<file path="src/rtl/intr_ctrl.sv">
// rtl/intr_ctrl.sv - APB interrupt controller with claim/complete gateway
//
// Purpose
//   Collects NUM_SRC level interrupt sources into pending bits and masks them
//   with per-source enables. The core reads CLAIM to take the lowest-numbered
//   enabled pending source (id = index + 1, 0 when none). It writes that id
//   back to CLAIM when servicing is complete. A source cannot re-pend while
//   it is in service. cpu_irq is the registered OR of enabled pending bits.
//
// Register map (byte offsets from BASE_ADDR, bits above NUM_SRC read 0)
//   0x0 PENDING   RO
//   0x4 ENABLE    RW, byte strobes honoured
//   0x8 CLAIM     read = claim, write = complete
//   0xC INSERVICE RO
//   Other addresses read 0 and ignore writes.
//
// Ports
//   APB_PCLK     sole clock, all state on the rising edge
//   APB_PRESETn  asynchronous active-low reset
//   paddr        APB address
//   pdata        APB write data
//   prdata       APB read data, registered at the access edge
//   psel, penable, pwrite  APB controls
//   pstb         write byte strobes
//   pready       high for exactly one cycle per access
//   perr         APB error, always 0
//   irq_src      level interrupt sources (bit 0 = timer_interrupt)
//   cpu_irq      registered interrupt request to the core
//
// Build option
//   INTC_SYNC_EN  when defined, each irq_src bit passes a 2-flop synchronizer
//                 before the gateway. When undefined, sources must already be
//                 synchronous to APB_PCLK.

module intr_ctrl #(
  parameter int                    ADDR_WIDTH = 32,
  parameter int                    DATA_WIDTH = 32,
  parameter int                    NUM_SRC    = 8,
  parameter logic [ADDR_WIDTH-1:0] BASE_ADDR  = 'h11008000
) (
  input  logic                  APB_PCLK,
  input  logic                  APB_PRESETn,
  input  logic [ADDR_WIDTH-1:0] paddr,
  input  logic [DATA_WIDTH-1:0] pdata,
  output logic [DATA_WIDTH-1:0] prdata,
  input  logic                  psel,
  input  logic                  penable,
  input  logic                  pwrite,
  input  logic [3:0]            pstb,
  output logic                  pready,
  output logic                  perr,
  input  logic [NUM_SRC-1:0]    irq_src,
  output logic                  cpu_irq
);

  localparam int ID_W = $clog2(NUM_SRC + 1);

  localparam logic [ADDR_WIDTH-1:0] A_PENDING   = BASE_ADDR;
  localparam logic [ADDR_WIDTH-1:0] A_ENABLE    = BASE_ADDR + ADDR_WIDTH'(4);
  localparam logic [ADDR_WIDTH-1:0] A_CLAIM     = BASE_ADDR + ADDR_WIDTH'(8);
  localparam logic [ADDR_WIDTH-1:0] A_INSERVICE = BASE_ADDR + ADDR_WIDTH'(12);

  logic [NUM_SRC-1:0] pending;
  logic [NUM_SRC-1:0] enable;
  logic [NUM_SRC-1:0] inservice;
  logic [NUM_SRC-1:0] src_g;

  logic [NUM_SRC-1:0] pending_n;
  logic [NUM_SRC-1:0] enable_n;
  logic [NUM_SRC-1:0] inservice_n;
  logic [NUM_SRC-1:0] active;
  logic [NUM_SRC-1:0] claim_mask;
  logic [NUM_SRC-1:0] complete_mask;
  logic [NUM_SRC-1:0] set_mask;
  logic [NUM_SRC-1:0] strb_bits;
  logic [ID_W-1:0]    claim_id;
  logic [DATA_WIDTH-1:0] rdata;

  logic access;
  logic wr_en;
  logic rd_en;
  logic sel_pending;
  logic sel_enable;
  logic sel_claim;
  logic sel_inservice;

  // Only the strobes covering implemented enable bits matter.
  logic unused_strb;
  assign unused_strb = ^pstb;

  assign perr = 1'b0;

  // ------------------------------------------------------------------
  // Source conditioning
  // ------------------------------------------------------------------
`ifdef INTC_SYNC_EN
  logic [NUM_SRC-1:0] sync_q1;
  logic [NUM_SRC-1:0] sync_q2;

  always_ff @(posedge APB_PCLK or negedge APB_PRESETn) begin
    if (!APB_PRESETn) begin
      sync_q1 <= '0;
      sync_q2 <= '0;
    end else begin
      sync_q1 <= irq_src;
      sync_q2 <= sync_q1;
    end
  end

  assign src_g = sync_q2;
`else
  assign src_g = irq_src;
`endif

  // ------------------------------------------------------------------
  // APB decode
  // ------------------------------------------------------------------
  // The access fires on the first enable-phase cycle. pready, registered
  // high by that edge, masks the second cycle so each transfer acts once.
  assign access = psel & penable & ~pready;
  assign wr_en  = access & pwrite;
  assign rd_en  = access & ~pwrite;

  assign sel_pending   = (paddr == A_PENDING);
  assign sel_enable    = (paddr == A_ENABLE);
  assign sel_claim     = (paddr == A_CLAIM);
  assign sel_inservice = (paddr == A_INSERVICE);

  // ------------------------------------------------------------------
  // Claim arbitration: lowest index among enabled pending sources wins.
  // ------------------------------------------------------------------
  assign active = pending & enable;

  always_comb begin
    claim_id   = '0;
    claim_mask = '0;
    // Walk from the top so the lowest active index is written last.
    for (int i = NUM_SRC - 1; i >= 0; i--) begin
      if (active[i]) begin
        claim_id      = ID_W'(i + 1);
        claim_mask    = '0;
        claim_mask[i] = 1'b1;
      end
    end
  end

  // ------------------------------------------------------------------
  // Next-state logic
  // ------------------------------------------------------------------
  always_comb begin
    complete_mask = '0;
    strb_bits     = '0;
    for (int i = 0; i < NUM_SRC; i++) begin
      // A complete id outside 1..NUM_SRC matches no bit and is ignored.
      complete_mask[i] = wr_en & sel_claim & (pdata == DATA_WIDTH'(i + 1));
      strb_bits[i]     = pstb[i / 8];
    end
  end

  // A source pends only while idle. Both guards use registered state, so
  // a completion re-pends a still-high source one edge later. A claimed
  // source is blocked as soon as inservice sets.
  assign set_mask = src_g & ~pending & ~inservice;

  always_comb begin
    pending_n   = pending | set_mask;
    inservice_n = inservice & ~complete_mask;
    if (rd_en && sel_claim) begin
      pending_n   = pending_n & ~claim_mask;
      inservice_n = inservice_n | claim_mask;
    end
  end

  always_comb begin
    enable_n = enable;
    if (wr_en && sel_enable) begin
      for (int i = 0; i < NUM_SRC; i++) begin
        if (strb_bits[i]) begin
          enable_n[i] = pdata[i];
        end
      end
    end
  end

  // ------------------------------------------------------------------
  // Read mux
  // ------------------------------------------------------------------
  always_comb begin
    rdata = '0;
    if (sel_pending) begin
      rdata = DATA_WIDTH'(pending);
    end else if (sel_enable) begin
      rdata = DATA_WIDTH'(enable);
    end else if (sel_claim) begin
      rdata = DATA_WIDTH'(claim_id);
    end else if (sel_inservice) begin
      rdata = DATA_WIDTH'(inservice);
    end
  end

  // ------------------------------------------------------------------
  // State
  // ------------------------------------------------------------------
  always_ff @(posedge APB_PCLK or negedge APB_PRESETn) begin
    if (!APB_PRESETn) begin
      pending   <= '0;
      enable    <= '0;
      inservice <= '0;
      cpu_irq   <= 1'b0;
      pready    <= 1'b0;
      prdata    <= '0;
    end else begin
      pready    <= access;
      pending   <= pending_n;
      enable    <= enable_n;
      inservice <= inservice_n;
      // Built from the registered bits, so it lags any change by one edge.
      cpu_irq   <= |(pending & enable);
      if (rd_en) begin
        prdata <= rdata;
      end
    end
  end

endmodule

</file>
<file path="config.mk">
export PLATFORM = ihp-sg13g2
export DESIGN_NAME = intr_ctrl
export DESIGN_NICKNAME = d
export VERILOG_FILES = /design/src/rtl/intr_ctrl.sv
export SDC_FILE = /design/constraint.sdc
export NUM_CORES = 1
export LEC_CHECK = 0
export ABC_AREA = 1
export BUFFER_PORTS_ARGS = -buffer_cell sg13g2_buf_2
export CAP_MARGIN = 20
export CORE_MARGIN = 24
export CORE_UTILIZATION = 51
export CTS_BUF_LIST = sg13g2_buf_2
export DETAILED_ROUTE_END_ITERATION = 8
export PLACE_DENSITY = 0.83
export SLEW_MARGIN = 10
export SYNTH_ARGS = -nofsm -noshare
export SYNTH_HDL_FRONTEND = slang
export SYNTH_SLANG_ARGS = --single-unit
export TNS_END_PERCENT = 20
</file>
<file path="constraint.sdc">
create_clock -name APB_PCLK -period 1.2 [get_ports APB_PCLK]
set_input_delay 0.18 -clock APB_PCLK [delete_from_list [all_inputs] [get_ports APB_PCLK]]
set_output_delay 0.18 -clock APB_PCLK [all_outputs]
set_load 0.02 [all_outputs]
</file>
<file path="ihp-sg13g2_excerpts/config.mk">
# Excerpt of ihp-sg13g2/config.mk
# The design's config.mk overrides what is set with ?=.
export DONT_USE_CELLS += \
sg13g2_lgcp_1 \
sg13g2_sighold \
sg13g2_slgcp_1 \
sg13g2_dfrbp_2
export IO_PLACER_V ?= Metal2
export IO_PLACER_H ?= Metal3
export MIN_ROUTING_LAYER    ?= Metal2
export MAX_ROUTING_LAYER    ?= Metal5
</file>
<file path="ihp-sg13g2_excerpts/tech.lef">
# Excerpt of ihp-sg13g2/lef/sg13g2_tech.lef
LAYER Metal2
  TYPE ROUTING ;
  DIRECTION VERTICAL ;
  PITCH 0.48 ;
  WIDTH 0.20 ;
END Metal2
LAYER Metal3
  TYPE ROUTING ;
  DIRECTION HORIZONTAL ;
  PITCH 0.42 ;
  WIDTH 0.20 ;
END Metal3
LAYER Metal4
  TYPE ROUTING ;
  DIRECTION VERTICAL ;
  PITCH 0.48 ;
  WIDTH 0.20 ;
END Metal4
LAYER Metal5
  TYPE ROUTING ;
  DIRECTION HORIZONTAL ;
  PITCH 0.42 ;
  WIDTH 0.20 ;
END Metal5
# Excerpt of ihp-sg13g2/lef/sg13g2_stdcell.lef
SITE CoreSite
  CLASS CORE ;
  SIZE 0.48 BY 3.78 ;
END CoreSite
</file>
<file path="ihp-sg13g2_excerpts/setRC.tcl">
# Excerpt of ihp-sg13g2/setRC.tcl
# Resistance in kohm and capacitance in pF, per um of wire. Final timing uses extracted values instead.
set_layer_rc -layer Metal2 -resistance 2.53519E-03 -capacitance 1.69121E-04
set_layer_rc -layer Metal3 -resistance 1.54329E-03 -capacitance 1.82832E-04
set_layer_rc -layer Metal4 -resistance 6.31424E-04 -capacitance 1.66454E-04
set_layer_rc -layer Metal5 -resistance 6.84051E-04 -capacitance 8.57431E-05
set_wire_rc -signal -resistance 2.07259E-03 -capacitance 1.73072E-04
set_wire_rc -clock -resistance 2.48603E-03 -capacitance 1.44812E-04
</file>
<file path="ihp-sg13g2_excerpts/cells.lib">
/* An excerpt, not the whole library; the values are those that the flow read. Cells: for some kinds
   of gate, the type with the most instances after synthesis of run 1. It also covers part of the
   worst setup path after layout of run 1. Delay tables are given for some arcs of that path, cut to
   the rows and columns near its slews and loads. Everything else is left out. */
/* ihp-sg13g2/lib/sg13g2_stdcell_typ_1p20V_25C.lib */
library (sg13g2_stdcell_typ_1p20V_25C) {
  delay_model : table_lookup;
  capacitive_load_unit (1,pf);
  leakage_power_unit : "1pW";
  time_unit : "1ns";
  voltage_unit : "1V";
  nom_temperature : 25;
  nom_voltage : 1.2;
  operating_conditions (sg13g2_stdcell_typ_1p20V_25C) {
    process : 1;
    temperature : 25;
    voltage : 1.2;
  }
  lu_table_template (TIMING_DELAY_7x7ds1) {
    variable_1 : input_net_transition;
    variable_2 : total_output_net_capacitance;
  }
  cell (sg13g2_a21oi_1) {
    area : 9.072;
    pin (Y) {
      direction : "output";
      function : "!((A1*A2)+B1)";
      max_capacitance : 0.3;
      timing () {
        related_pin : "A2";
        timing_sense : negative_unate;
        timing_type : combinational;
        cell_fall (TIMING_DELAY_7x7ds1) {
          index_1 ("0.0966, 0.174");
          index_2 ("0.001, 0.0234");
          values ( \
            "0.0725252, 0.175583", \
            "0.0914559, 0.207923" \
          );
        }
      }
    }
    pin (A1) {
      direction : "input";
      capacitance : 0.00301392;
      rise_capacitance : 0.00298592;
      fall_capacitance : 0.00304192;
    }
    pin (A2) {
      direction : "input";
      capacitance : 0.00304949;
      rise_capacitance : 0.00309582;
      fall_capacitance : 0.00300316;
    }
    pin (B1) {
      direction : "input";
      capacitance : 0.00287829;
      rise_capacitance : 0.0029488;
      fall_capacitance : 0.00280779;
    }
  }
  cell (sg13g2_dfrbpq_1) {
    area : 48.9888;
    pin (Q) {
      direction : "output";
      function : "IQ";
      max_capacitance : 0.3;
      timing () {
        related_pin : "CLK";
        timing_sense : non_unate;
        timing_type : rising_edge;
        cell_fall (TIMING_DELAY_7x7ds1) {
          index_1 ("0.0186, 0.0966");
          index_2 ("0.001, 0.0234");
          values ( \
            "0.154285, 0.209118", \
            "0.191894, 0.246853" \
          );
        }
      }
    }
    pin (CLK) {
      direction : "input";
      capacitance : 0.00276968;
      rise_capacitance : 0.00296935;
      fall_capacitance : 0.00253673;
    }
    pin (D) {
      direction : "input";
      capacitance : 0.00141962;
      rise_capacitance : 0.00140953;
      fall_capacitance : 0.00142972;
    }
    pin (RESET_B) {
      direction : "input";
      capacitance : 0.00508666;
      rise_capacitance : 0.00509659;
      fall_capacitance : 0.00507838;
    }
    ff (IQ,IQN) {
      clear : "RESET_B'";
      clocked_on : "CLK";
      next_state : "D";
    }
  }
  cell (sg13g2_inv_1) {
    area : 5.4432;
    cell_leakage_power : 63.0032;
    pin (Y) {
      direction : "output";
      function : "!(A)";
      max_capacitance : 0.3;
    }
    pin (A) {
      direction : "input";
      capacitance : 0.00286745;
      rise_capacitance : 0.0029192;
      fall_capacitance : 0.00281571;
    }
  }
  cell (sg13g2_nand2_1) {
    area : 7.2576;
    cell_leakage_power : 81.2456;
    pin (Y) {
      direction : "output";
      function : "!(A*B)";
      max_capacitance : 0.3;
      timing () {
        related_pin : "B";
        timing_sense : negative_unate;
        timing_type : combinational;
        cell_fall (TIMING_DELAY_7x7ds1) {
          index_1 ("0.0186, 0.0966, 0.174");
          index_2 ("0.001, 0.0234");
          values ( \
            "0.0350609, 0.128175", \
            "0.0596944, 0.16506", \
            "0.0739712, 0.196359" \
          );
        }
      }
    }
    pin (A) {
      direction : "input";
      capacitance : 0.00288593;
      rise_capacitance : 0.00292764;
      fall_capacitance : 0.00284422;
    }
    pin (B) {
      direction : "input";
      capacitance : 0.00297812;
      rise_capacitance : 0.00309603;
      fall_capacitance : 0.0028602;
    }
  }
  cell (sg13g2_nor2_1) {
    area : 7.2576;
    cell_leakage_power : 82.9235;
    pin (Y) {
      direction : "output";
      function : "!(A+B)";
      max_capacitance : 0.3;
    }
    pin (A) {
      direction : "input";
      capacitance : 0.00304068;
      rise_capacitance : 0.00301218;
      fall_capacitance : 0.00306918;
    }
    pin (B) {
      direction : "input";
      capacitance : 0.00291906;
      rise_capacitance : 0.00299277;
      fall_capacitance : 0.00284534;
    }
  }
  cell (sg13g2_nor2b_1) {
    area : 9.072;
    pin (Y) {
      direction : "output";
      function : "!(A+!B_N)";
      max_capacitance : 0.3;
      timing () {
        related_pin : "A";
        timing_sense : negative_unate;
        timing_type : combinational;
        cell_rise (TIMING_DELAY_7x7ds1) {
          index_1 ("0.0186, 0.0966");
          index_2 ("0.001, 0.0234, 0.039");
          values ( \
            "0.035322, 0.168088, 0.258256", \
            "0.0582541, 0.20336, 0.293643" \
          );
        }
      }
    }
    pin (A) {
      direction : "input";
      capacitance : 0.00292348;
      rise_capacitance : 0.00299738;
      fall_capacitance : 0.00284958;
    }
    pin (B_N) {
      direction : "input";
      capacitance : 0.00226593;
      rise_capacitance : 0.00229613;
      fall_capacitance : 0.00223574;
    }
  }
}
</file>
; ---- Word-level counts from Yosys, hierarchy flattened
; Index checks and enable logic that the tools add are counted.
; W data, S select, Z words.
[word_totals]
ff_bits = 58
in_bits = 81
[classes]
eq_ne = 12
muxes = 22
n_bitwise = 26
n_reduce_logical = 4
[op_table]
columns = op, n
row1 = $eq A32 B29 Y1 const B, 4
row2 = $eq A32 B3 Y1 const B, 4
row3 = $mux W8, 14
row4 = $eq A32 B2 Y1 const B, 2
row5 = $and A8 B8 Y8, 5
row6 = $eq A32 B1 Y1 const B, 1
row7 = $eq A32 B4 Y1 const B, 1
row8 = $mux W4, 8
row9 = $not A8 Y8, 4
row10 = $or A8 B8 Y8, 2
row11 = $and A1 B1 Y1, 13
row12 = $reduce_or A8 Y1, 1
row13 = $logic_and A1 B1 Y1, 2
row14 = $not A1 Y1, 2
row15 = $reduce_and A2 Y1, 1

; ---- Depth between registers and ports, before layout
; Gate-level depths: netlist of run 1.
[depth]
ltp_word = 12
ltp_mapped = 13
depth_no_buf = 12

; ---- Worst setup path after synthesis of run 1
; Ideal clock, no wire load.
[synth_path]
path_type = input -> register
startpoint = in paddr[29]
endpoint = reg enable[2]
t_arrival_ns = 0.973
path_buffers = 3
setup_slack_ns = 0.101
path_stages = 10
t_required_ns = 1.074
path_cell_list = nor2_1 > nand2_1 > nor2_1 > nand2_1 > nor2b_1 > buf_2 > nand4_1 > buf_4 > buf_16 > o21ai_1
[synth_between]
elab_chain_cells = 3
[synth_lines]
columns = element, line
row1 = "start, declared", 43  ; input logic [ADDR_WIDTH-1:0] paddr,
row2 = $eq A32 B29 Y1, 125  ; assign sel_enable = (paddr == A_ENABLE);
row3 = $logic_and A1 B1 Y1, 176  ; if (wr_en && sel_enable) begin
row4 = $reduce_and A2 Y1 (no source line), -
row5 = "end signal, assigned", 215  ; enable <= enable_n;
row6 = "end, declared", 64  ; logic [NUM_SRC-1:0] enable;
; Every way passes these cells.
; A chain may end at the register's enable or synchronous reset.

; ---- Worst setup path after layout of run 1
[layout_path]
startpoint = reg enable[1]
endpoint = reg prdata[3]
[layout_between]
elab_chain_cells = 6
[layout_lines]
columns = element, line
row1 = $and A8 B8 Y8, 132  ; assign active = pending & enable;
row2 = $mux W4 (2 in series), 139  ; if (active[i]) begin
row3 = $mux W8, 194  ; end else if (sel_claim) begin
row4 = $mux W8, 192  ; end else if (sel_enable) begin
row5 = $mux W8, 190  ; if (sel_pending) begin
row6 = "end signal, assigned", 220  ; prdata <= rdata;
row7 = "end, declared", 45  ; output logic [DATA_WIDTH-1:0] prdata,
; Every way passes these cells.

; ---- Cells and area after synthesis of run 1, for the excerpt's cell types
[synth_cells_by_type]
columns = cell, n, area_um2
row1 = nand2_1, 84, 609.6
row2 = nor2_1, 80, 580.6
row3 = inv_1, 38, 206.8
row4 = dfrbpq_1, 34, 1665.6
row5 = a21oi_1, 17, 154.2
row6 = nor2b_1, 17, 154.2
row7 = types not in the excerpt (17), 110, 1039.6
row8 = total, 380, 4410.8

; ---- Cell delays on the worst setup path of the routed design of run 1
; With extracted wires. A load is pins plus wire; the timer also models wire resistance, so a delay can differ from the table's value at that load.
[layout_path_start]
path_type = register -> register
launch_clk_at_ns = 0.2535
[layout_path_arcs]
columns = cell, arc, edges, input_wire_delay_ns, in_slew_ns, output_load_pF, arc_delay_ns
row1 = dfrbpq_1, CLK->Q, rise->fall, 0.0000, 0.0678, 0.0156, 0.2136
row2 = nand2_1, B->Y, fall->rise, 0.0001, 0.0557, 0.0128, 0.0767
row3 = nand2_1, B->Y, rise->fall, 0.0001, 0.0685, 0.0184, 0.1293
row4 = nor2_1, B->Y, fall->rise, 0.0001, 0.1190, 0.0105, 0.1261
row5 = nand2_1, B->Y, rise->fall, 0.0001, 0.1148, 0.0043, 0.0792
row6 = nor2_1, B->Y, fall->rise, 0.0000, 0.0517, 0.0148, 0.1300
row7 = a21oi_1, A2->Y, rise->fall, 0.0001, 0.1389, 0.0031, 0.0930
row8 = nor2b_1, B_N->Y, fall->fall, 0.0000, 0.0516, 0.0038, 0.0798
row9 = nor2b_1, A->Y, fall->rise, 0.0000, 0.0264, 0.0017, 0.0420
[layout_path_end]
t_arrival_ns = 1.2238
t_required_ns = 1.3237
setup_slack_ns = 0.0999

==> run metrics, run 1 <==
outcome=complete, no violations; Worst Reg-to-Reg Cells=8; DR iter-0 viols=140; Reg clk slew, reported paths=0.07 ns; hold slack final=0.111 ns; final HPWL from detailed placement=9.85 mm; starting utilization of the core area=54.8%; dominant combinational cell family by area after synthesis=simple AND/OR/NAND/NOR gates; Cell Rows=23; fmax=909 MHz; Vias per Instance=5.06; critical path peak fanout=3; Final Hold Violating Endpoints=0; cell with the largest stage delay on the worst path=sg13g2_dfrbpq_1; total detailed-routing wirelength=around 11 mm; Root Buffer Master=sg13g2_buf_2; Critical Path RT=1.32 ns; Netlist cell types=23; area of the die=roughly 20000 um2; number of well-tap cells placed=0; core area=8050 um2; setup skew after layout=0.0164 ns; setup repair after global routing missed its margin=true; share of the synthesized area in compound gates (AO/OA/AOI/OAI)=around 6.6%; simple-gate portion of the synthesized area=between 40% and 50%; post-detailed-placement cell area=~5500 um2; antenna violations before repair=0; total overflow reported by the global router=0; number of instances in the synthesized netlist=380; Pwr Density=411 nW/um2; share of post-route cells with drive strength above 1=a little under a quarter; leakage power summed over all cells=176 nW; number of max-fanout violations in the final report=0; cell area after synthesis=4410 um2; Slew Limit Fails=0; worst min-delay path category=primary input to register; kind of start point of the critical path=register; area growth from synthesis to layout=27.7%; residual antenna-violating net count after detailed routing=0; arrival time reported for the critical path endpoint=1.22 ns; Detailed Routing Iterations Pass 1=4; Max Cap Viol=0; Final Util=roughly 70%; largest net degree at the start of global routing=9; Worst-Margin Slew=0.217 ns; sequential area share after synthesis=37.8%; maximum ir drop on the vdd rail=3540 uV; routed length per instance=around 21 um; CTS H-Tree Depth=3; minimum clock period=1.10 ns; count of input and output buffers=87; portion of netlist area occupied by mux cells=0%; count of pins on the block boundary=roughly 120; setup-violating endpoint count in the final report=0; Crit. End Element=register; area share of the largest cell type after synthesis=37.8%; Final Cycle Share=between 90% and 100%; number of vias in the routed layout=between 2k and 3k; number of buffers created by CTS=9; height of the chip=141 um; Max transition margin=91.3%; biggest area contributors in the synthesized netlist=sg13g2_dfrbpq_1 (38%), sg13g2_nand2_1 (14%), sg13g2_nor2_1 (13%); post-layout total power=0.00231 W; routability-driven placement congestion ratio=0.584; maximum buffer depth of the clock tree=2; die span in x=141 um; cell type with the highest aggregate area in the netlist=sg13g2_dfrbpq_1; worst skew pair latency=0.25 ns; share of the synthesized netlist area taken by xor and xnor gates=0%; number of sinks on the clock net=34; clock tree from TritonCTS=built; DRC violations left=0; Seq cells post-synth=34; delay contributed by the slowest stage of the critical path=between 0.2 and 0.25 ns; critical path cell sequence=nand2_1, nand2_1, nor2_1, nand2_1, nor2_1, a21oi_1, nor2b_1, nor2b_1; number of nets in the layout=603; cell depth of the worst hold path=3; Post-Syn Area per Cell=11.6 um2; final non-filler cell area=approximately 5600 um2; warning count from the yosys run=1; global-route usage over all layers=7.83%; wire length of the first global-routing pass=17.0 mm; category of the critical setup timing path=register to register; vias in the first global route=2747; cell occurring most often along the worst timing path=sg13g2_nand2_1; antenna diode instance count=0
[layer usage]
layer	vias to the layer above	GRT usage (%)	wire length, um
Metal5	-	0	9
Metal4	2	0.234	315
Metal3	64	12.7	5110
Metal2	1139	19.1	5820
Metal1	1454	-	-
[worst max-delay path, delay by kind of cell (launching register included)]
family / cells / cell delay [ns]
simple gates: 7 / 0.67
flops: 1 / 0.21
compound gates: 1 / 0.09
[area by class of cell]
type	instances	area, um2
Clock buffer	9	81.6
Clock inverter	6	32.7
Fill cell	434	2420
Inverter	40	225
Multi-Input combinational cell	277	2280
Sequential cell	34	1670
Tie cell	25	181
Timing Repair Buffer	135	1170
[registers in the layout, summed over array words and instances (netlist names)]
register,cells
enable,8
inservice,8
pending,8
prdata,8
cpu_irq,1
pready,1
[synth_stat cells]
cell type and number:
sg13g2_nor3_1 6, sg13g2_nand2b_1 8, sg13g2_buf_4 1, sg13g2_inv_2 1, sg13g2_nor2b_1 17, sg13g2_buf_16 1, sg13g2_o21ai_1 14, sg13g2_nor2_2 10
sg13g2_buf_2 1, sg13g2_nor2_1 80, sg13g2_inv_1 38, sg13g2_dfrbpq_1 34, sg13g2_nand2_1 84, sg13g2_a21oi_1 17, sg13g2_nor3_2 2, sg13g2_a22oi_1 1
sg13g2_nand2_2 1, sg13g2_tielo 1, sg13g2_buf_1 25, sg13g2_nand4_1 6, sg13g2_inv_4 1, sg13g2_nand3_1 30, sg13g2_and2_1 1
[metrics by stage]
stage | worst slack [ns] | cells | TNS, ns
finish | 0.0999 | 526 | 0
global route | -0.00784 | 526 | -0.00784
CTS | 0.0634 | 524 | 0
detailed placement | -0.0816 | 509 | -0.945
global placement | -0.0380 | 509 | -0.205
floorplan | 0.101 | 404 | 0
[logic make-up after synthesis]
family,Yosys count
flip-flops,34
AO/OA/AOI/OAI,32
other,1
AND/OR/NAND/NOR,245
buffers and inverters,68
[final timing paths]
kind	startpoint	endpoint	slack [ns]
max	enable[1]$_DFFE_PN0P_	prdata[3]$_DFFE_PN0P_	0.1
min	irq_src[0]	pending[0]$_DFF_PN0_	0.11
max reg2reg	enable[1]$_DFFE_PN0P_	prdata[3]$_DFFE_PN0P_	0.1
min reg2reg	inservice[1]$_DFF_PN0_	inservice[1]$_DFF_PN0_	0.30
max in group asynchronous	APB_PRESETn	prdata[5]$_DFFE_PN0P_	0.71
min in group asynchronous	APB_PRESETn	pending[0]$_DFF_PN0_	0.19
[cells in the final DEF (no fill, tap or decap)]
cell,instances
sg13g2_nand3_1,30
sg13g2_nor2_2,12
sg13g2_nand4_1,6
sg13g2_a22oi_1,1
sg13g2_nor3_2,3
sg13g2_inv_1,44
sg13g2_inv_4,1
sg13g2_buf_8,1
sg13g2_buf_2,104
sg13g2_nor2_1,78
sg13g2_o21ai_1,14
sg13g2_and2_1,1
sg13g2_inv_2,1
sg13g2_nand2_2,1
sg13g2_nand2_1,84
sg13g2_a21oi_1,17
sg13g2_tielo,25
sg13g2_dfrbpq_1,34
sg13g2_nor3_1,5
sg13g2_nand2b_1,8
sg13g2_buf_1,39
sg13g2_nor2b_1,17
[where the power goes]
group / switching, W / total [W] / internal, W
clock network: 0.000256 / 0.000418 / 0.000162
registers: 0.0000155 / 0.00156 / 0.00154
logic: 0.000184 / 0.000336 / 0.000152
total: 0.000455 / 0.00231 / 0.00186
[what timing repair did]
action,4_1_cts,5_1_grt
hold buffers,0,0
resized for setup,0,3
endpoints found under the setup margin,0,5
setup buffers,0,2
(Power assumes the default switching activity.)
==> run 2, diff against run 1 <==
Settings changed: PLACE_DENSITY 0.83 to 0.88, SETUP_SLACK_MARGIN set to 0.15.
==> run 2 against run 1 <==
Effect of this change:
- count of clock-buffer cells in the layout did not move
- cell count is 1.9% higher
- non-clock buffer count grew 10
- combinational power is 4% higher
- fmax up 6.2%
- register-to-register slack gained 0.06 ns
- via count decreased by 0.56%
- sequential power is essentially flat
- total power is 0.94% higher
- sequential share of layout area is 1.0 points lower
- global-route usage increased by 0.15 points
- critical path depth grew 1
- critical path type unchanged
- largest cell class unchanged
- largest power group unchanged
==> run metrics, run 2 (same netlist as run 1, synthesis figures left out) <==
outcome=complete, no violations (unchanged); power share of the clock group=18.4% (was 18.1%); Root Buffer Master=sg13g2_buf_2 (unchanged); hold_sp=pdata[5] (was irq_src[0]); Flop pwr share=66.7% (was 67.4%); Cell Rows=23 (unchanged); setup repair after global routing missed its margin=true (unchanged); core area=8050 um2 (unchanged); endpoint of the worst hold-timing path=enable[5]$_DFFE_PN0P_ (was pending[0]$_DFF_PN0_); Critical Path RT=1.35 ns (was 1.32 ns); maximum buffer depth of the clock tree=2 (unchanged); number of sinks on the clock net=34 (unchanged); setup-violating endpoint count in the final report=0 (unchanged); maximum ir drop on the vdd rail=7390 uV (was 3540 uV); worst skew pair latency=0.25 ns (about the same); number of buffers created by CTS=9 (unchanged); wire length the detailed router placed on Metal2=5.99 mm (was 5.82 mm); count of input and output buffers=87 (unchanged); hold_buf cts=0 (unchanged); Crit Reg-Reg Startpoint=pready$_DFF_PN0_ (was enable[1]$_DFFE_PN0P_); area of the die=19900 um2 (unchanged); cell with the largest stage delay on the worst path=sg13g2_dfrbpq_1 (unchanged); routed length per instance=21.3 um (was 21.4 um); hold slack final=0.113 ns (was 0.111 ns); DR iter-0 viols=120 (was 140); delay contributed by the slowest stage of the critical path=0.18 ns (was 0.21 ns); starting utilization of the core area=54.8% (unchanged); critical path cell sequence=inv_1, nand3_1, buf_2, nor2_2, nand2_2, buf_1, inv_2, nand3_1, nor2b_1 (was nand2_1, nand2_1, nor2_1, nand2_1, nor2_1, a21oi_1, nor2b_1, nor2b_1); Final Cycle Share=86.3% (was 91.7%); residual antenna-violating net count after detailed routing=0 (unchanged); routability-driven placement congestion ratio=0.593 (was 0.584); antenna diode instance count=0 (unchanged); Vias per Instance=4.93 (was 5.06); category of the critical setup timing path=register to register (unchanged); height of the chip=141 um (unchanged); Pwr Density=400 nW/um2 (was 411 nW/um2); combinational group share of total power=14.9% (was 14.5%); net load switching power=0.000469 W (was 0.000455 W); CTS H-Tree Depth=3 (unchanged); Crit. End Element=register (unchanged); number of vias in the routed layout=2644 (was 2659); antenna violations before repair=0 (unchanged); commonest cells after routing, fill and taps aside=sg13g2_buf_2 (103), sg13g2_nand2_1 (78), sg13g2_nor2_1 (74) (was sg13g2_buf_2 (104), sg13g2_nand2_1 (84), sg13g2_nor2_1 (78)); die span in x=141 um (unchanged); fmax=966 MHz (was 909 MHz); Reg2Reg Setup Slack=0.16 ns (was 0.1 ns); wire length of the first global-routing pass=17.6 mm (was 17.0 mm); Worst Reg-to-Reg Cells=9 (was 8); worst min-delay path category=primary input to register (unchanged); Max transition margin=91.2% (was 91.3%); Final Hold Violating Endpoints=0 (unchanged); global-route usage over all layers=7.97% (was 7.83%); switching share of power=20.1% (was 19.7%); DRC violations left=0 (unchanged); clock tree from TritonCTS=built (unchanged); cell depth of the worst hold path=3 (unchanged); number of well-tap cells placed=0 (unchanged); vias in the first global route=2809 (was 2747); total internal power=0.00187 W (was 0.00186 W); leakage power summed over all cells=168 nW (was 176 nW); minimum clock period=1.04 ns (was 1.10 ns); total detailed-routing wirelength=11.4 mm (was 11.3 mm); setup skew after layout=0.0128 ns (was 0.0164 ns); final HPWL from detailed placement=9.84 mm (was 9.85 mm); number of nets in the layout=613 (was 603); Worst-Margin Slew=0.220 ns (was 0.217 ns); kind of start point of the critical path=register (unchanged); Slew Limit Fails=0 (unchanged); total overflow reported by the global router=0 (unchanged); cell occurring most often along the worst timing path=sg13g2_nand3_1 (was sg13g2_nand2_1); Detailed Routing Iterations Pass 1=4 (unchanged); arrival time reported for the critical path endpoint=1.19 ns (was 1.22 ns); Reg clk slew, reported paths=0.07 ns (about the same); area growth from synthesis to layout=32.3% (was 27.7%); count of pins on the block boundary=116 (unchanged); Filler cells=419 (was 434); Metal4 wire length=216 um (was 315 um); critical path peak fanout=3 (unchanged); total Metal3 wirelength after detailed routing=5.23 mm (was 5.11 mm); share of post-route cells with drive strength above 1=27.2% (was 23.4%); end of the worst register-to-register path=pending[2]$_DFF_PN0_ (was prdata[3]$_DFFE_PN0P_); number of max-fanout violations in the final report=0 (unchanged); commonest non-fill, non-tap cell in the layout=sg13g2_buf_2 (unchanged); Final Util=72.5% (was 69.9%); Max Cap Viol=0 (unchanged); largest net degree at the start of global routing=9 (unchanged)
run 2: changes by cell type in the layout (fill, tap and decap cells not counted), moves of 4 or more:
cell            change
sg13g2_nor2b_1      -5
sg13g2_nor2_2       +4
sg13g2_buf_1        +6
sg13g2_nand2_1      -6
sg13g2_nor2b_2      +5
sg13g2_nor2_1       -4
sg13g2_nand2_2      +6
run 2: power groups by stage:
stage          clock [W]  sequential [W]  combinational [W]
2_1_floorplan          0         0.00161           0.000131
3_3_place_gp           0         0.00158           0.000323
3_5_place_dp           0         0.00158           0.000333
4_1_cts         0.000435         0.00156           0.000337
5_1_grt         0.000491         0.00156           0.000383
6_report        0.000430         0.00156           0.000348
run 2: critical path, delay by kind of cell (launching register included):
kind	cells	cell delay, ns
flops	1	0.18
buf+inv	4	0.26
simple gates	5	0.51
run 2: worst max path at each step:
stage                          start  cells after the start  slack (ns)                      to
CTS                 pready$_DFF_PN0_                      9        0.13  inservice[3]$_DFF_PN0_
global placement           paddr[29]                     11       -0.05  inservice[0]$_DFF_PN0_
finish              pready$_DFF_PN0_                      9        0.16    pending[2]$_DFF_PN0_
global route        pready$_DFF_PN0_                     10        0.07  inservice[5]$_DFF_PN0_
detailed placement         paddr[30]                     11       -0.13  inservice[0]$_DFF_PN0_
floorplan                  paddr[14]                      7        0.11   enable[2]$_DFFE_PN0P_
run 2: stage by stage:
| stage | setup slack [ns] | total power [W] | area, um2 | cells | TNS, ns |
|---|---|---|---|---|---|
| after detailed placement | -0.135 | 0.00192 | 5580 | 515 | -1.46 |
| after floorplan | 0.108 | 0.00174 | 4590 | 404 | 0 |
| after global placement | -0.0452 | 0.00190 | 5580 | 515 | -0.111 |
| after CTS | 0.129 | 0.00233 | 5720 | 532 | 0 |
| after global routing | 0.0689 | 0.00243 | 5840 | 536 | 0 |
| final | 0.164 | 0.00233 | 5840 | 536 | 0 |
run 2: final cells by class:
cell class | count | area, um2 | area share, %
Clock buffer | 9 | 81.6 | 1.40
Clock inverter | 6 | 32.7 | 0.560
Inverter | 40 | 234 | 4.01
Multi-Input combinational cell | 277 | 2340 | 40.1
Sequential cell | 34 | 1670 | 28.5
Tie cell | 25 | 181 | 3.11
Timing Repair Buffer | 145 | 1300 | 22.3
run 2: repair_timing:
action | CTS | global route
gates resized for setup | 6 | 21
pin swaps | 2 | 5
gates cloned | 0 | 0
setup buffers | 2 | 4
setup endpoints to repair | 13 | 32
run 2: metal layers:
layer	track usage [%]	share of wire, %
Metal5	0	0
Metal4	0.117	1.9
Metal3	13.1	46
Metal2	19.4	52
==> run 3, diff against run 2 <==
Settings changed: CORE_UTILIZATION 51 to 30, PLACE_DENSITY 0.88 to 0.58.
==> run 3 against run 2 <==
Effect of this change:
- clock skew decreased by 0.0063 ns
- combinational power decreased by 2%
- wire length increased by 2.2%
- clock power about the same
- sequential share of layout area increased by 0.27 points
- hold slack got worse by 0.0081 ns
- worst setup slack got worse by 0.057 ns
- critical endpoint unchanged
- flip-flop and latch count unchanged
- count of clock-buffer cells in the layout unchanged
- final area decreased by 0.62%
==> run metrics, run 3 (same netlist as run 1, synthesis figures left out) <==
critical path cell sequence=inv_2, nand3_1, buf_1, nor2_2, nand2_2, buf_1, inv_2, nand3_1, nor2b_1 (was inv_1, nand3_1, buf_2, nor2_2, nand2_2, buf_1, inv_2, nand3_1, nor2b_1); worst slack at placement=-0.0860 ns (was -0.135 ns); setup repair after global routing missed its margin=true (unchanged); Vias per Instance=4.87 (was 4.93); post-layout total power=0.00233 W (about the same); antenna violations before repair=0 (unchanged); maximum ir drop on the vdd rail=7160 uV (was 7390 uV); Worst-Margin Slew=0.229 ns (was 0.220 ns); share of post-route cells with drive strength above 1=25.7% (was 27.2%); area growth from synthesis to layout=31.5% (was 32.3%); arrival time reported for the critical path endpoint=1.24 ns (was 1.19 ns); area of the die=28600 um2 (was 19900 um2); kind of start point of the critical path=register (unchanged); largest net degree at the start of global routing=9 (unchanged); count of input and output buffers=87 (unchanged); number of max-fanout violations in the final report=0 (unchanged); routed length per instance=21.6 um (was 21.3 um); hold_buf cts=0 (unchanged); Root Buffer Master=sg13g2_buf_2 (unchanged); leakage power summed over all cells=537 nW (was 168 nW); height of the chip=169 um (was 141 um); category of the critical setup timing path=register to register (unchanged); DRC violations left=0 (unchanged); total detailed-routing wirelength=11.7 mm (was 11.4 mm); Cell Rows=31 (was 23); routability-driven placement congestion ratio=0.559 (was 0.593); final HPWL from detailed placement=10.2 mm (was 9.84 mm); global-route usage over all layers=5.57% (was 7.97%); delay contributed by the slowest stage of the critical path=0.20 ns (was 0.18 ns); number of vias in the routed layout=2633 (was 2644); number of sinks on the clock net=34 (unchanged); Slew Limit Fails=0 (unchanged); cell with the largest stage delay on the worst path=sg13g2_dfrbpq_2 (was sg13g2_dfrbpq_1); setup skew after layout=0.00655 ns (was 0.0128 ns); Max transition margin=90.9% (was 91.2%); Critical Path RT=1.34 ns (was 1.35 ns); vias in the first global route=2819 (was 2809); commonest non-fill, non-tap cell in the layout=sg13g2_buf_2 (unchanged); residual antenna-violating net count after detailed routing=0 (unchanged); cell family with the largest share of critical-path delay=simple AND/OR/NAND/NOR gates (unchanged); number of nets in the layout=618 (was 613); Detailed Routing Iterations Pass 1=4 (unchanged); worst skew pair latency=0.26 ns (was 0.25 ns); Final Hold Violating Endpoints=0 (unchanged); number of buffers created by CTS=9 (unchanged); count of pins on the block boundary=116 (unchanged); Max Cap Viol=0 (unchanged); setup-violating endpoint count in the final report=0 (unchanged); antenna diode instance count=0 (unchanged); Pwr Density=401 nW/um2 (was 400 nW/um2); Filler cells=953 (was 419); DR iter-0 viols=107 (was 120); total overflow reported by the global router=0 (unchanged); outcome=complete, no violations (unchanged); critical path peak fanout=3 (unchanged); number of well-tap cells placed=0 (unchanged); core area=14200 um2 (was 8050 um2); maximum buffer depth of the clock tree=2 (unchanged); starting utilization of the core area=31.1% (was 54.8%); wire length of the first global-routing pass=17.7 mm (was 17.6 mm); commonest cells after routing, fill and taps aside=sg13g2_buf_2 (103), sg13g2_nand2_1 (79), sg13g2_nor2_1 (76) (was sg13g2_buf_2 (103), sg13g2_nand2_1 (78), sg13g2_nor2_1 (74)); Reg clk slew, reported paths=0.06 ns (was 0.07 ns); Final Cycle Share=91.1% (was 86.3%); fmax=915 MHz (was 966 MHz); clock tree from TritonCTS=built (unchanged); Crit. End Element=register (unchanged); minimum clock period=1.09 ns (was 1.04 ns); buffers plus inverters on the worst setup path=4 (unchanged); CTS H-Tree Depth=3 (unchanged); worst path setup slack after routing=0.107 ns (was 0.164 ns); die span in x=169 um (was 141 um); worst min-delay path category=primary input to register (unchanged)
[run 3: routing by layer]
metal	GRT usage, %	wire length (um)	vias up
Metal5	0	0	-
Metal1	-	-	1483
Metal2	12.6	5750	1129
Metal4	0	105	0
Metal3	9.91	5830	21
[run 3: worst paths after layout]
kind	slack, ns	depth (start not counted)	endpoint	startpoint
max in group asynchronous	0.77	2	prdata[3]$_DFFE_PN0P_	APB_PRESETn
worst min-delay path	0.10	3	pending[0]$_DFF_PN0_	irq_src[0]
min in group asynchronous	0.29	2	enable[0]$_DFFE_PN0P_	APB_PRESETn
worst min register to register	0.29	2	inservice[1]$_DFF_PN0_	inservice[1]$_DFF_PN0_
worst max register to register	0.11	9	pending[2]$_DFF_PN0_	pready$_DFF_PN0_
worst max-delay path	0.11	9	pending[2]$_DFF_PN0_	pready$_DFF_PN0_
[run 3: area by class of cell]
class / instances / area (um2) / share of cell area (%)
timing repair buffer: 150 / 1280 / 22.1
inverter: 40 / 234 / 4.04
clock buffer: 9 / 81.6 / 1.41
tie: 25 / 181 / 3.13
multi-input combinational: 277 / 2320 / 39.9
sequential: 34 / 1670 / 28.8
clock inverter: 6 / 32.7 / 0.563
[run 3: timing repair]
item / CTS / global route
endpoints found under the setup margin: 19 / 32
gates resized for setup: 4 / 16
setup buffers: 1 / 1
pin swaps: 5 / 13
gates cloned: 0 / 0
[run 3: worst min-delay path: stages]
cell and delay (ns):
sg13g2_buf_2 0.06, sg13g2_nand2b_1 0.04, sg13g2_a22oi_1 0.06
[run 3: through the flow]
step	utilization, %	std cells	setup TNS, ns	area (um2)	hold WS, ns
5_1_grt	40.9	541	-0.0596	5800	0.0753
6_report	40.9	541	0	5800	0.105
4_1_cts	40.5	540	0	5740	0.0953
3_3_place_gp	39.6	524	-0.443	5610	0.280
3_5_place_dp	39.6	524	-0.930	5610	0.289
2_1_floorplan	-	404	0	4590	0.266
[run 3: power by group]
| group | switching [W] | internal [W] |
|---|---|---|
| Sequential | 0.0000142 | 0.00154 |
| Combinational | 0.000183 | 0.000158 |
| Clock | 0.000266 | 0.000162 |
| Total | 0.000463 | 0.00186 |
